$ cat config.mk
export PLATFORM = asap7
export DESIGN_NAME = epl_read_buffer_sub
export DESIGN_NICKNAME = d
export VERILOG_FILES = /design/src/rtl/epl_read_buffer_sub_pkg.sv /design/src/rtl/epl_read_buffer_sub_word_fifo.sv /design/src/rtl/epl_read_buffer_sub.sv
export VERILOG_INCLUDE_DIRS = /design/src /design/src/rtl
export SDC_FILE = /design/constraint.sdc
export NUM_CORES = 1
export LEC_CHECK = 0
export ABC_AREA = 1
export BUFFER_PORTS_ARGS = -buffer_cell BUFx2_ASAP7_75t_R
export CORE_MARGIN = 1
export CORE_UTILIZATION = 30
export CORNER = BC
export DETAILED_ROUTE_END_ITERATION = 16
export GPL_TIMING_DRIVEN = 0
export PLACE_DENSITY = 0.47
export SLEW_MARGIN = 15
export SYNTH_ARGS = -nofsm -noshare
export SYNTH_HDL_FRONTEND = slang
export SYNTH_SLANG_ARGS = --single-unit
$ cat constraint.sdc
# times in ps, capacitances in fF
create_clock -name pClk_i -period 300 [get_ports pClk_i]
set_clock_uncertainty 10 [all_clocks]
set_input_delay 45 -clock pClk_i [delete_from_list [all_inputs] [get_ports pClk_i]]
set_output_delay 45 -clock pClk_i [all_outputs]
set_load 1 [all_outputs]
$ cat src/rtl/EPLFFRAM02_spec.vh
// Shared geometry of the EPLFFRAM02 array: row width, column-select width and
// the per-column word width derived from them.
`ifndef EPLFFRAM02_SPEC_VH
`define EPLFFRAM02_SPEC_VH
`define COLUMN 32
`define ADDR_AYO 2
`define WORD (`COLUMN >> `ADDR_AYO)
`endif

$ cat src/rtl/epl_read_buffer_sub_pkg.sv
// Common types and widths for the read buffer: array geometry taken from the
// EPLFFRAM02 header plus the per-cycle FIFO control bundle.
`include "EPLFFRAM02_spec.vh"

package epl_read_buffer_sub_pkg;

    localparam int unsigned COLUMN_W = `COLUMN;
    localparam int unsigned SEL_W    = `ADDR_AYO;
    localparam int unsigned WORD_W   = `WORD;

    typedef struct packed {
        logic push;
        logic pop;
        logic ovf;
    } rb_ctl_t;

    // Picks column word 'sel' out of a full array row.
    function automatic logic [WORD_W-1:0] col_word(input logic [COLUMN_W-1:0] row,
                                                   input logic [SEL_W-1:0]    sel);
        return row[sel*WORD_W +: WORD_W];
    endfunction

endpackage

$ cat src/rtl/epl_read_buffer_sub_word_fifo.sv
// Word FIFO: storage, wrapping pointers and occupancy count. The caller only
// pushes when there is room (or a pop frees it) and only pops when non-empty.
module epl_Word_Fifo_sub #(
    parameter int unsigned DEPTH = 4,
    parameter int unsigned WIDTH = 8
) (
    input  logic                       clk,
    input  logic                       rst,
    input  logic                       push,
    input  logic                       pop,
    input  logic [WIDTH-1:0]           wdata,
    output logic [WIDTH-1:0]           rdata,
    output logic [$clog2(DEPTH):0]     count
);

    localparam int PTR_W = $clog2(DEPTH);
    localparam int CNT_W = PTR_W + 1;

    logic [WIDTH-1:0] mem_q [DEPTH];
    logic [PTR_W-1:0] wr_ptr_q, wr_ptr_d;
    logic [PTR_W-1:0] rd_ptr_q, rd_ptr_d;
    logic [CNT_W-1:0] count_q, count_d;

    always_comb begin
        wr_ptr_d = wr_ptr_q;
        rd_ptr_d = rd_ptr_q;
        count_d  = count_q;
        if (push) wr_ptr_d = wr_ptr_q + PTR_W'(1);
        if (pop)  rd_ptr_d = rd_ptr_q + PTR_W'(1);
        case ({push, pop})
            2'b10:   count_d = count_q + CNT_W'(1);
            2'b01:   count_d = count_q - CNT_W'(1);
            default: count_d = count_q;
        endcase
    end

    always_ff @(posedge clk or posedge rst) begin
        if (rst) begin
            wr_ptr_q <= '0;
            rd_ptr_q <= '0;
            count_q  <= '0;
        end else begin
            wr_ptr_q <= wr_ptr_d;
            rd_ptr_q <= rd_ptr_d;
            count_q  <= count_d;
        end
    end

    // Storage is deliberately left unreset; an empty FIFO masks it to zero below.
    always_ff @(posedge clk) begin
        if (push && !rst) mem_q[wr_ptr_q] <= wdata;
    end

    assign rdata = (count_q != '0) ? mem_q[rd_ptr_q] : '0;
    assign count = count_q;

endmodule

$ cat src/rtl/epl_read_buffer_sub.sv
// Read buffer between the EPLFFRAM02 array and its consumer: selects one column
// word per read, queues it, and raises stall/overflow for the issuing side.
`include "EPLFFRAM02_spec.vh"

module epl_read_buffer_sub
    import epl_read_buffer_sub_pkg::*;
#(
    parameter int unsigned DEPTH = 4
) (
    input  logic                      pClk_i,
    input  logic                      pRst_i,
    input  logic [`COLUMN-1:0]        pDto_i,
    input  logic                      pRead01_i,
    input  logic [`ADDR_AYO-1:0]      pAcy2_i,
    output logic [WORD_W-1:0]         pDo_o,
    output logic                      pDoVld_o,
    input  logic                      pDoRdy_i,
    output logic                      pStall_o,
    output logic [$clog2(DEPTH):0]    pLvl_o,
    output logic                      pOvf_o,
    input  logic                      pOvfClr_i
);

    localparam int CNT_W = $clog2(DEPTH) + 1;

    logic [CNT_W-1:0]  count;
    logic [WORD_W-1:0] sel_word;
    rb_ctl_t           ctl;
    logic              ovf_q, ovf_d;

    assign sel_word = col_word(pDto_i, pAcy2_i);

    // A full FIFO still accepts a read if the head leaves in the same cycle.
    always_comb begin
        ctl      = '0;
        ctl.pop  = (count != '0) && pDoRdy_i;
        ctl.push = pRead01_i && ((count < CNT_W'(DEPTH)) || ctl.pop);
        ctl.ovf  = pRead01_i && !ctl.push;
        ovf_d    = ovf_q;
        if (pOvfClr_i) ovf_d = 1'b0;
        if (ctl.ovf)   ovf_d = 1'b1;
    end

    always_ff @(posedge pClk_i or posedge pRst_i) begin
        if (pRst_i) ovf_q <= 1'b0;
        else        ovf_q <= ovf_d;
    end

    epl_Word_Fifo_sub #(
        .DEPTH (DEPTH),
        .WIDTH (WORD_W)
    ) u_fifo (
        .clk   (pClk_i),
        .rst   (pRst_i),
        .push  (ctl.push),
        .pop   (ctl.pop),
        .wdata (sel_word),
        .rdata (pDo_o),
        .count (count)
    );

    // Stall one entry early: a read already requested from the array still lands.
    assign pStall_o = (count >= CNT_W'(DEPTH - 1));
    assign pDoVld_o = (count != '0);
    assign pLvl_o   = count;
    assign pOvf_o   = ovf_q;

endmodule

==> results of run 1 <==
[metrics by stage]
stage               power, W  setup slack, ps
floorplan            0.00102             96.3
global placement     0.00115             53.5
detailed placement   0.00116             53.5
CTS                  0.00128             5.80
global route         0.00133             21.6
finish               0.00127             32.8
[state kept, by name, indices dropped and copies added (netlist names)]
name / flops
pOvf_o: 1
u_fifo.wr_ptr_q: 2
u_fifo.rd_ptr_q: 2
u_fifo.mem_q: 32
u_fifo.count: 3
[cells in the mapped netlist]
master,n,area share
AO21x2,1,0.0029
NOR2x1,7,0.017
AO22x1,5,0.018
BUFx2,9,0.018
NAND2x1,32,0.079
NAND2x2,6,0.025
NAND3x1,1,0.0045
OR5x1,1,0.0033
DFFHQNx1,32,0.26
AO32x1,1,0.0033
BUFx6f,1,0.0041
INVx6,1,0.0033
NOR2x2,1,0.0041
DFFASRHQNx1,8,0.085
AND2x2,1,0.0025
TIEHIx1,1,0.0012
OA21x2,2,0.0057
NOR3x1,1,0.0045
BUFx12f,2,0.015
OAI21x1,18,0.059
AOI21x1,55,0.18
AO31x2,1,0.0065
INVx1,50,0.061
XOR2x2,6,0.027
AO21x1,42,0.10
AND3x1,2,0.0049
[layer usage]
| metal | track usage | vias to the layer above |
|---|---|---|
| M1 | - | 1060 |
| M2 | 0.138 | 1335 |
| M3 | 0.118 | 101 |
| M4 | 0.0180 | 28 |
| M5 | 0.0191 | 0 |
| M6 | 0 | 0 |
| M7 | 0 | - |
[placed cells by master (no fill, tap or decap), types with 5 or more instances in the layout]
cell type | Yosys | final
BUFx4 | 0 | 5
INVx1 | 50 | 50
AO21x1 | 42 | 42
NAND2x1 | 32 | 32
OAI21x1 | 18 | 18
NOR2x1 | 7 | 7
AO22x1 | 5 | 5
DFFASRHQNx1 | 8 | 8
NAND2x2 | 6 | 6
XOR2x2 | 6 | 6
AOI21x1 | 55 | 55
TIEHIx1 | 1 | 8
DFFHQNx1 | 32 | 32
BUFx2 | 9 | 59
[how the worst min path moves through the flow]
| stage | end | startpoint | cells past startpoint |
|---|---|---|---|
| 6_report | pOvf_o | pOvfClr_i | 3 |
| 5_1_grt | pOvf_o | pOvfClr_i | 3 |
| 4_1_cts | pOvf_o | pOvfClr_i | 3 |
| 3_5_place_dp | u_fifo.mem_q[0][2] | u_fifo.mem_q[0][2] | 3 |
| 3_3_place_gp | u_fifo.mem_q[0][2] | u_fifo.mem_q[0][2] | 3 |
| 2_1_floorplan | u_fifo.mem_q[0][0] | u_fifo.mem_q[0][0] | 3 |
[worst reg2reg max path, stage delays in order (launching register included)]
cell	delay (ps)
DFFASRHQNx1	44
BUFx6f	19
INVx6	8
AO21x2	23
NOR2x2	28
NAND2x2	33
BUFx12f	24
NAND2x2	12
OAI21x1	6
[power by group]
group | total, W | internal, W | switching, W
logic | 0.000703 | 0.000321 | 0.000382
registers | 0.000443 | 0.000378 | 0.0000644
clock network | 0.000127 | 0.0000578 | 0.0000696
[cell families (layout without fill, tap and decap cells)]
group | count (synthesis) | after routing | synth area share
xor+xnor | 6 | 6 | 0.0270
flops | 40 | 40 | 0.347
buf+inv | 63 | 123 | 0.102
compound gates | 125 | 125 | 0.379
simple gates | 52 | 52 | 0.144
other cells | 1 | 8 | 0.00123
[cell type report]
type,count,area (µm²),area share
multi-input cells,183,19.6,0.457
flip-flops and latches,40,12.4,0.288
repair buffers,52,3.82,0.0890
well taps,80,2.33,0.0544
inverters,51,2.30,0.0537
plain buffers,12,1.33,0.0309
clock buffers,7,0.744,0.0173
tie cells,8,0.350,0.00815
clock inverters,1,0.0729,0.00170
==> impl_metrics.py, run 1 <==
metrics = {
    "run_status": {
        "outcome": "complete, no violations",
    },
    "setup_path": {
        "end_kind": "output pin",
        "worst_ep_required_time_ps": 245,
        "critical_path.top_delay_family": "buffers and inverters",
        "critPathMaxStageDelay_ps": 49,
        "crit_arrival_ps": 212,
        "crit_end": "pDo_o[6]",
        "worstReg2RegStart": "u_fifo.count[2]",
        "r2r_slack_ps": 86,
        "startpoint_type": "flip-flop",
        "crit_type": "flip-flop to output pin",
        "cp_cell_sequence": "INVx1, BUFx2, AO21x1, AO21x1, AOI21x1, BUFx2",
        "cp-startpoint": "u_fifo.rd_ptr_q[1]",
        "r2r_end": "u_fifo.mem_q[1][7]",
        "cpMaxStageDelayCell": "DFFASRHQNx1",
        "reg2reg_depth": 8,
        "path_max_fanout": 10,
        "cp_num_cells": 6,
        "path_buf_inv": 3,
    },
    "detailed_routing": {
        "wl_m3_um": 363,
        "detail_route.first_pass.iterations": 2,
        "routed.top_layer": "M5",
        "via_per_inst": 5.82,
        "drt_iter0_markers": 29,
        "wl_per_cell_um": 1.80,
        "routed-wl-m4_um": 50,
        "finalWirelength_um": 783,
        "wirelength_m2_um": 338,
        "drc": 0,
        "num_vias": 2524,
        "postRouteAntennaNets": 0,
    },
    "cells_and_area": {
        "drive_above_1_share": 0.257,
        "nets": 392,
        "fin_util": 0.366,
        "instances_no_fill": 434,
        "diodes": 0,
        "fill_cells": 620,
        "area_growth_pct": 20.4,
        "stdcell_area_um2": 42.9,
    },
    "placed_design": {
        "place_area_um2": 41.9,
        "gp_congestion": 0.531,
        "port_buffers": 50,
        "dp.cells": 424,
        "dpl.hpwl_um": 597,
    },
    "logic_synthesis": {
        "synthDistinctLibCells": 26,
        "syn_area_um2": 35.6,
        "synth_warnings": 1,
        "postSynthCellCount": 287,
        "avgSynthCellArea_um2": 0.124,
        "yosysSeqAreaShare": 0.347,
        "synth_seq_cells": 40,
    },
    "sta": {
        "worst_pin_slew_ps": 84.6,
        "setup_viol": 0,
        "period_needed_ps": 267,
        "maxSlewHeadroom": 0.736,
        "period_share": 0.891,
        "hold_viol_final": 0,
        "max_freq_mhz": 3740,
        "tns_ps": 0,
        "hold-worst-slack_ps": 6.49,
        "final_max_slew_viol_count": 0,
        "rsz0062_at_grt": "false",
    },
    "clock_tree": {
        "hold_buffers": 0,
        "path_clk_slew_ps": 18,
        "insertion_delay_ps": 42,
        "cts_tree": "built",
        "clockBufferDepth": 2,
        "postCtsResizedCells": 0,
        "clockRootBuffer": "BUFx4",
        "cts.sinks": 40,
        "cts_setup_buffers": 0,
        "cts_made_buffers": 5,
        "cts_max_level": 2,
    },
    "floorplanning": {
        "pin_count": 53,
        "initial_core_util": 0.304,
        "dieWidth_um": 12.9,
        "rows": 40,
        "coreArea_um2": 117,
        "die_h_um": 12.9,
        "dieArea_um2": 166,
    },
    "global_route": {
        "overflow": 0,
        "grt_use_total": 0.0601,
        "grt_pass1_vias": 2505,
        "grt_pass1_wl_um": 1260,
        "grt_max_degree": 13,
    },
    "hold_path": {
        "hp-class": "input pin to flip-flop",
    },
    "power_and_ir_drop": {
        "power.density_mw_per_mm2": 29700,
        "leakagePower_nw": 21.8,
        "ir_drop_mv": 9.82,
    },
    "flow_run": {
        "drv_cap": 0,
    },
}
Power figures use the tool's default switching activity.
==> run 2: changes to the inputs <==
==> constraint.sdc (replaced) <==
# times in ps, capacitances in fF
create_clock -name pClk_i -period 270 [get_ports pClk_i]
set_clock_uncertainty 10 [all_clocks]
set_input_delay 40.5 -clock pClk_i [delete_from_list [all_inputs] [get_ports pClk_i]]
set_output_delay 40.5 -clock pClk_i [all_outputs]
set_load 1 [all_outputs]
==> run 2 against run 1 <==
  * Die area unchanged
  * Clock-buffer cell count unchanged
  * Sequential share of layout area rose by 0.059 points
  * Sequential power increased by 11%
  * Core utilization down 0.075 points
  * Critical path type unchanged
  * Highest routed layer unchanged
==> impl_metrics.py, run 2 (same netlist as run 1, synthesis figures left out) <==
metrics = {
    "global_route": {
        "overflow": 0,
        "grt_max_degree": 13,
        "grt_use_total": 0.0602,
        "grt_pass1_vias": 2507,
        "grt_pass1_wl_um": 1260,
    },
    "power_and_ir_drop": {
        "p_sw_frac": 0.406,
        "leakagePower_nw": 21.7,
        "clockPowerShare": 0.101,
        "fin_total_pwr_w": 0.00141,
        "power.density_mw_per_mm2": 32900,
        "p_int_w": 0.000838,
        "pwr-share-comb": 0.551,
        "seqPwrFrac": 0.348,
        "switching_power_w": 0.000573,
        "ir_drop_mv": 10.9,
    },
    "detailed_routing": {
        "routed-wl-m4_um": 53,
        "drt_iter0_markers": 30,
        "num_vias": 2494,
        "finalWirelength_um": 782,
        "postRouteAntennaNets": 0,
        "via_per_inst": 5.76,
        "drc": 0,
        "wl_per_cell_um": 1.81,
        "wl_m3_um": 357,
        "wirelength_m2_um": 340,
        "detail_route.first_pass.iterations": 3,
    },
    "sta": {
        "maxSlewHeadroom": 0.732,
        "max_freq_mhz": 3860,
        "final_max_slew_viol_count": 0,
        "hold-worst-slack_ps": 1.86,
        "setup_viol": 0,
        "period_needed_ps": 259,
        "rsz0062_at_grt": "false",
        "tns_ps": 0,
        "worst_pin_slew_ps": 85.9,
        "period_share": 0.959,
        "hold_viol_final": 0,
        "fin_ws_ps": 11.0,
    },
    "hold_path": {
        "hold_start": "pOvfClr_i",
        "min_path_cells": 3,
        "holdPathEnd": "pOvf_o",
        "hp-class": "input pin to flip-flop",
    },
    "floorplanning": {
        "dieWidth_um": 12.9,
        "pin_count": 53,
        "coreArea_um2": 117,
        "rows": 40,
        "dieArea_um2": 166,
        "initial_core_util": 0.304,
        "die_h_um": 12.9,
    },
    "cells_and_area": {
        "drive_above_1_share": 0.255,
        "nets": 391,
        "final_common_cell": "BUFx2",
        "largest_reg_flops": 32,
        "fill_cells": 616,
        "instances_no_fill": 433,
        "seq_area_um2": 12.4,
        "diodes": 0,
        "most-common-layout-cells": "59 x BUFx2, 55 x AOI21x1, 50 x INVx1, 42 x AO21x1",
        "area_growth_pct": 20.2,
        "multi_input_area_um2": 19.6,
        "top_register": "u_fifo.mem_q",
    },
    "clock_tree": {
        "cts.sinks": 40,
        "insertion_delay_ps": 42,
        "path_clk_slew_ps": 18,
        "cts_made_buffers": 5,
        "cts_tree": "built",
        "clockBufferDepth": 2,
        "cts_max_level": 2,
        "clockRootBuffer": "BUFx4",
    },
    "setup_path": {
        "worstReg2RegStart": "u_fifo.count[2]",
        "worst_ep_required_time_ps": 220,
        "path_max_fanout": 10,
        "crit_type": "flip-flop to output pin",
        "r2r_slack_ps": 56,
        "reg2reg_depth": 8,
        "startpoint_type": "flip-flop",
        "crit_arrival_ps": 209,
        "r2r_end": "u_fifo.mem_q[2][7]",
        "cp-startpoint": "u_fifo.rd_ptr_q[1]",
        "end_kind": "output pin",
    },
    "placed_design": {
        "gp_congestion": 0.531,
        "dp.cells": 424,
        "dp_slack_ps": 28.0,
        "port_buffers": 50,
        "dpl.hpwl_um": 597,
    },
    "flow_run": {
        "drv_cap": 0,
    },
    "run_status": {
        "outcome": "complete, no violations",
    },
}
[run 2: changes by cell type in the layout (fill, tap and decap cells not counted)]
cell / previous run / this run
BUFx3: 2 / 1
[run 2: cell type report]
| cell class | instances | share of cell area |
|---|---|---|
| clock buffers | 7 | 0.0174 |
| clock inverters | 1 | 0.00170 |
| repair buffers | 51 | 0.0872 |
| inverters | 51 | 0.0538 |
| plain buffers | 12 | 0.0310 |
| tie cells | 8 | 0.00817 |
| multi-input cells | 183 | 0.458 |
| well taps | 80 | 0.0545 |
| flip-flops and latches | 40 | 0.289 |
[run 2: timing repair]
| action | in CTS | in global routing |
|---|---|---|
| endpoints found under the setup margin | 8 | 0 |
| hold buffers | 0 | 0 |
| resized for setup | 0 | 0 |
| setup buffers | 1 | 0 |
[run 2: how the worst max path moves through the flow]
| stage | cells after the start | slack (ps) | end |
|---|---|---|---|
| floorplan | 5 | 71 | pDo_o[6] |
| global placement | 6 | 28 | pDo_o[6] |
| detailed placement | 6 | 28 | pDo_o[6] |
| CTS | 6 | 9 | pDo_o[6] |
| global route | 6 | 0.5 | pDo_o[6] |
| finish | 6 | 11 | pDo_o[6] |
[run 2: per-layer routing]
| metal | GRT usage | part of all wire | up-vias |
|---|---|---|---|
| M1 | - | - | 1058 |
| M2 | 0.140 | 0.43 | 1313 |
| M3 | 0.118 | 0.46 | 94 |
| M4 | 0.0180 | 0.068 | 29 |
| M5 | 0.0191 | 0.038 | 0 |
| M6 | 0 | 0 | 0 |
| M7 | 0 | 0 | - |
[run 2: critical path, cell delays in order, from the launching register on]
cell and delay [ps]:
DFFASRHQNx1 46, INVx1 24, BUFx2 32, AO21x1 21
AO21x1 17, AOI21x1 9, BUFx2 17
[run 2: stage by stage]
step	area, µm²	utilization
after floorplan	35.9	-
after global placement	41.9	0.358
after detailed placement	41.9	0.358
after CTS	42.8	0.365
after global routing	42.8	0.365
final	42.8	0.365
[run 2: power groups by stage]
| stage | logic, W | registers [W] | clock network (W) |
|---|---|---|---|
| 2_1_floorplan | 0.000631 | 0.000497 | 0 |
| 3_3_place_gp | 0.000773 | 0.000508 | 0 |
| 3_5_place_dp | 0.000777 | 0.000508 | 0 |
| 4_1_cts | 0.000790 | 0.000492 | 0.000145 |
| 5_1_grt | 0.000828 | 0.000499 | 0.000152 |
| 6_report | 0.000777 | 0.000491 | 0.000142 |
==> run 3: changes to the inputs <==
--- a/config.mk
+++ b/config.mk
@@ -11,6 +11,7 @@
 export CORE_MARGIN = 1
 export CORE_UTILIZATION = 30
 export CORNER = BC
+export CTS_BUF_LIST = BUFx2_ASAP7_75t_R
 export DETAILED_ROUTE_END_ITERATION = 16
 export GPL_TIMING_DRIVEN = 0
 export PLACE_DENSITY = 0.47
==> run 3 against run 2 <==
  * Maximum frequency rose by 2.3%
  * Combinational power about the same
  * Sequential share of layout area up 0.17 points
  * Sequential power hardly changed
  * Clock-buffer cell count fell by 2
  * Register-to-register slack got worse by 3 ps
  * Wire length up 0.51%
  * Sequential cell count unchanged
  * Hold slack improved by 0.88 ps
  * Power shrank 2.2%
  * Setup slack better by 5.9 ps
  * Critical endpoint unchanged
  * Largest power group unchanged
==> impl_metrics.py, run 3 (same netlist as run 1, synthesis figures left out) <==
metrics = {
    "setup_path": {
        "end_kind": "output pin",
        "critPathMaxStageDelay_ps": 48,
        "path_common_cell": "AO21x1",
        "cpMaxStageDelayCell": "DFFASRHQNx1",
        "path_max_fanout": 10,
        "crit_arrival_ps": 203,
        "crit_type": "flip-flop to output pin",
        "worst_ep_required_time_ps": 220,
        "cp_cell_sequence": "INVx1, BUFx3, AO21x1, AO21x1, AOI21x1, BUFx2",
        "startpoint_type": "flip-flop",
    },
    "power_and_ir_drop": {
        "switching_power_w": 0.000575,
        "p_int_w": 0.000804,
        "clockPowerShare": 0.079,
        "seqPwrFrac": 0.356,
        "ir_drop_mv": 10.8,
        "pwr-share-comb": 0.565,
        "leakagePower_nw": 21.5,
        "p_sw_frac": 0.417,
        "power.density_mw_per_mm2": 32400,
    },
    "global_route": {
        "grt_pass1_wl_um": 1270,
        "overflow": 0,
        "grt_max_degree": 13,
        "grt_use_total": 0.0606,
        "grt_pass1_vias": 2517,
    },
    "detailed_routing": {
        "postRouteAntennaNets": 0,
        "num_vias": 2507,
        "drc": 0,
        "wl_per_cell_um": 1.82,
        "drt_iter0_markers": 28,
        "detail_route.first_pass.iterations": 2,
        "via_per_inst": 5.79,
        "finalWirelength_um": 786,
    },
    "clock_tree": {
        "cts_made_buffers": 5,
        "cts.sinks": 40,
        "hold_buffers": 0,
        "insertion_delay_ps": 40,
        "cts_max_level": 2,
        "clockRootBuffer": "BUFx2",
        "clockBufferDepth": 2,
        "path_clk_slew_ps": 27,
        "cts_tree": "built",
    },
    "sta": {
        "tns_ps": 0,
        "hold_viol_final": 0,
        "worst_pin_slew_ps": 84.8,
        "final_max_slew_viol_count": 0,
        "setup_viol": 0,
        "fin_ws_ps": 16.9,
        "period_share": 0.937,
        "period_needed_ps": 253,
        "hold-worst-slack_ps": 2.74,
        "max_freq_mhz": 3950,
        "maxSlewHeadroom": 0.735,
        "rsz0062_at_grt": "false",
    },
    "placed_design": {
        "port_buffers": 50,
        "dpl.hpwl_um": 597,
        "dp_slack_ps": 28.0,
        "gp_congestion": 0.531,
    },
    "floorplanning": {
        "rows": 40,
        "coreArea_um2": 117,
        "pin_count": 53,
        "dieArea_um2": 166,
        "initial_core_util": 0.304,
        "die_h_um": 12.9,
        "dieWidth_um": 12.9,
    },
    "cells_and_area": {
        "top_register": "u_fifo.mem_q",
        "most-common-layout-cells": "63 x BUFx2, 55 x AOI21x1, 50 x INVx1, 42 x AO21x1",
        "area_growth_pct": 19.5,
        "drive_above_1_share": 0.255,
        "largest_reg_flops": 32,
        "diodes": 0,
        "final_common_cell": "BUFx2",
        "nets": 391,
    },
    "run_status": {
        "outcome": "complete, no violations",
    },
    "flow_run": {
        "drv_cap": 0,
    },
    "hold_path": {
        "hp-class": "input pin to flip-flop",
    },
}
run 3: changes by cell type in the layout (fill, tap and decap cells not counted), sizes merged:
cell / before / now
BUF: 70 / 68
INV: 52 / 54
run 3: stage by stage:
stage / util / std cells / cell area, µm² / total power [W]
final: 0.363 / 433 / 42.6 / 0.00138
after CTS: 0.363 / 433 / 42.6 / 0.00139
after detailed placement: 0.358 / 424 / 41.9 / 0.00128
after global routing: 0.363 / 433 / 42.6 / 0.00145
after floorplan: - / 294 / 35.9 / 0.00113
after global placement: 0.358 / 424 / 41.9 / 0.00128
run 3: cell type report:
| class | instances | area, µm² |
|---|---|---|
| Fill cell | 621 | 74.6 |
| Multi-Input combinational cell | 183 | 19.6 |
| Sequential cell | 40 | 12.4 |
| Timing Repair Buffer | 51 | 3.73 |
| Tap cell | 80 | 2.33 |
| Inverter | 51 | 2.30 |
| Buffer | 12 | 1.34 |
| Clock buffer | 5 | 0.365 |
| Tie cell | 8 | 0.350 |
| Clock inverter | 3 | 0.190 |
run 3: timing repair:
action,4_1_cts,5_1_grt
setup buffers,1,0
gates resized for setup,0,1
endpoints found under the setup margin,8,1
run 3: path summary, 6_finish.rpt:
check                                   start                  to  slack, ps  cells past startpoint
max in group asynchronous              pRst_i  u_fifo.rd_ptr_q[1]        232                      2
min in group asynchronous              pRst_i     u_fifo.count[1]          4                      2
hold reg to reg            u_fifo.mem_q[3][0]  u_fifo.mem_q[3][0]         34                      3
setup / recovery           u_fifo.rd_ptr_q[1]            pDo_o[6]         17                      6
setup reg to reg              u_fifo.count[2]  u_fifo.mem_q[1][7]         53                      8
hold / removal                      pOvfClr_i              pOvf_o          3                      3
run 3: power by group through the flow:
stage | sequential, W | combinational [W] | clock, W
after floorplan | 0.000497 | 0.000631 | 0
after global placement | 0.000508 | 0.000773 | 0
after detailed placement | 0.000508 | 0.000777 | 0
after CTS | 0.000492 | 0.000790 | 0.000111
after global routing | 0.000499 | 0.000830 | 0.000119
final | 0.000491 | 0.000780 | 0.000108
run 3: per-layer routing:
layer	global-route usage	wire [µm]	up-vias
M4	0.0180	50	29
M5	0.0199	31	0
M2	0.140	342	1321
M6	0	0	0
M1	-	-	1058
M3	0.119	361	99
M7	0	0	-
run 3: worst max-delay path, delay by kind of cell (launching register included):
kind            cells  cell delay [ps]
flops               1               48
buf+inv             3               69
compound gates      3               45
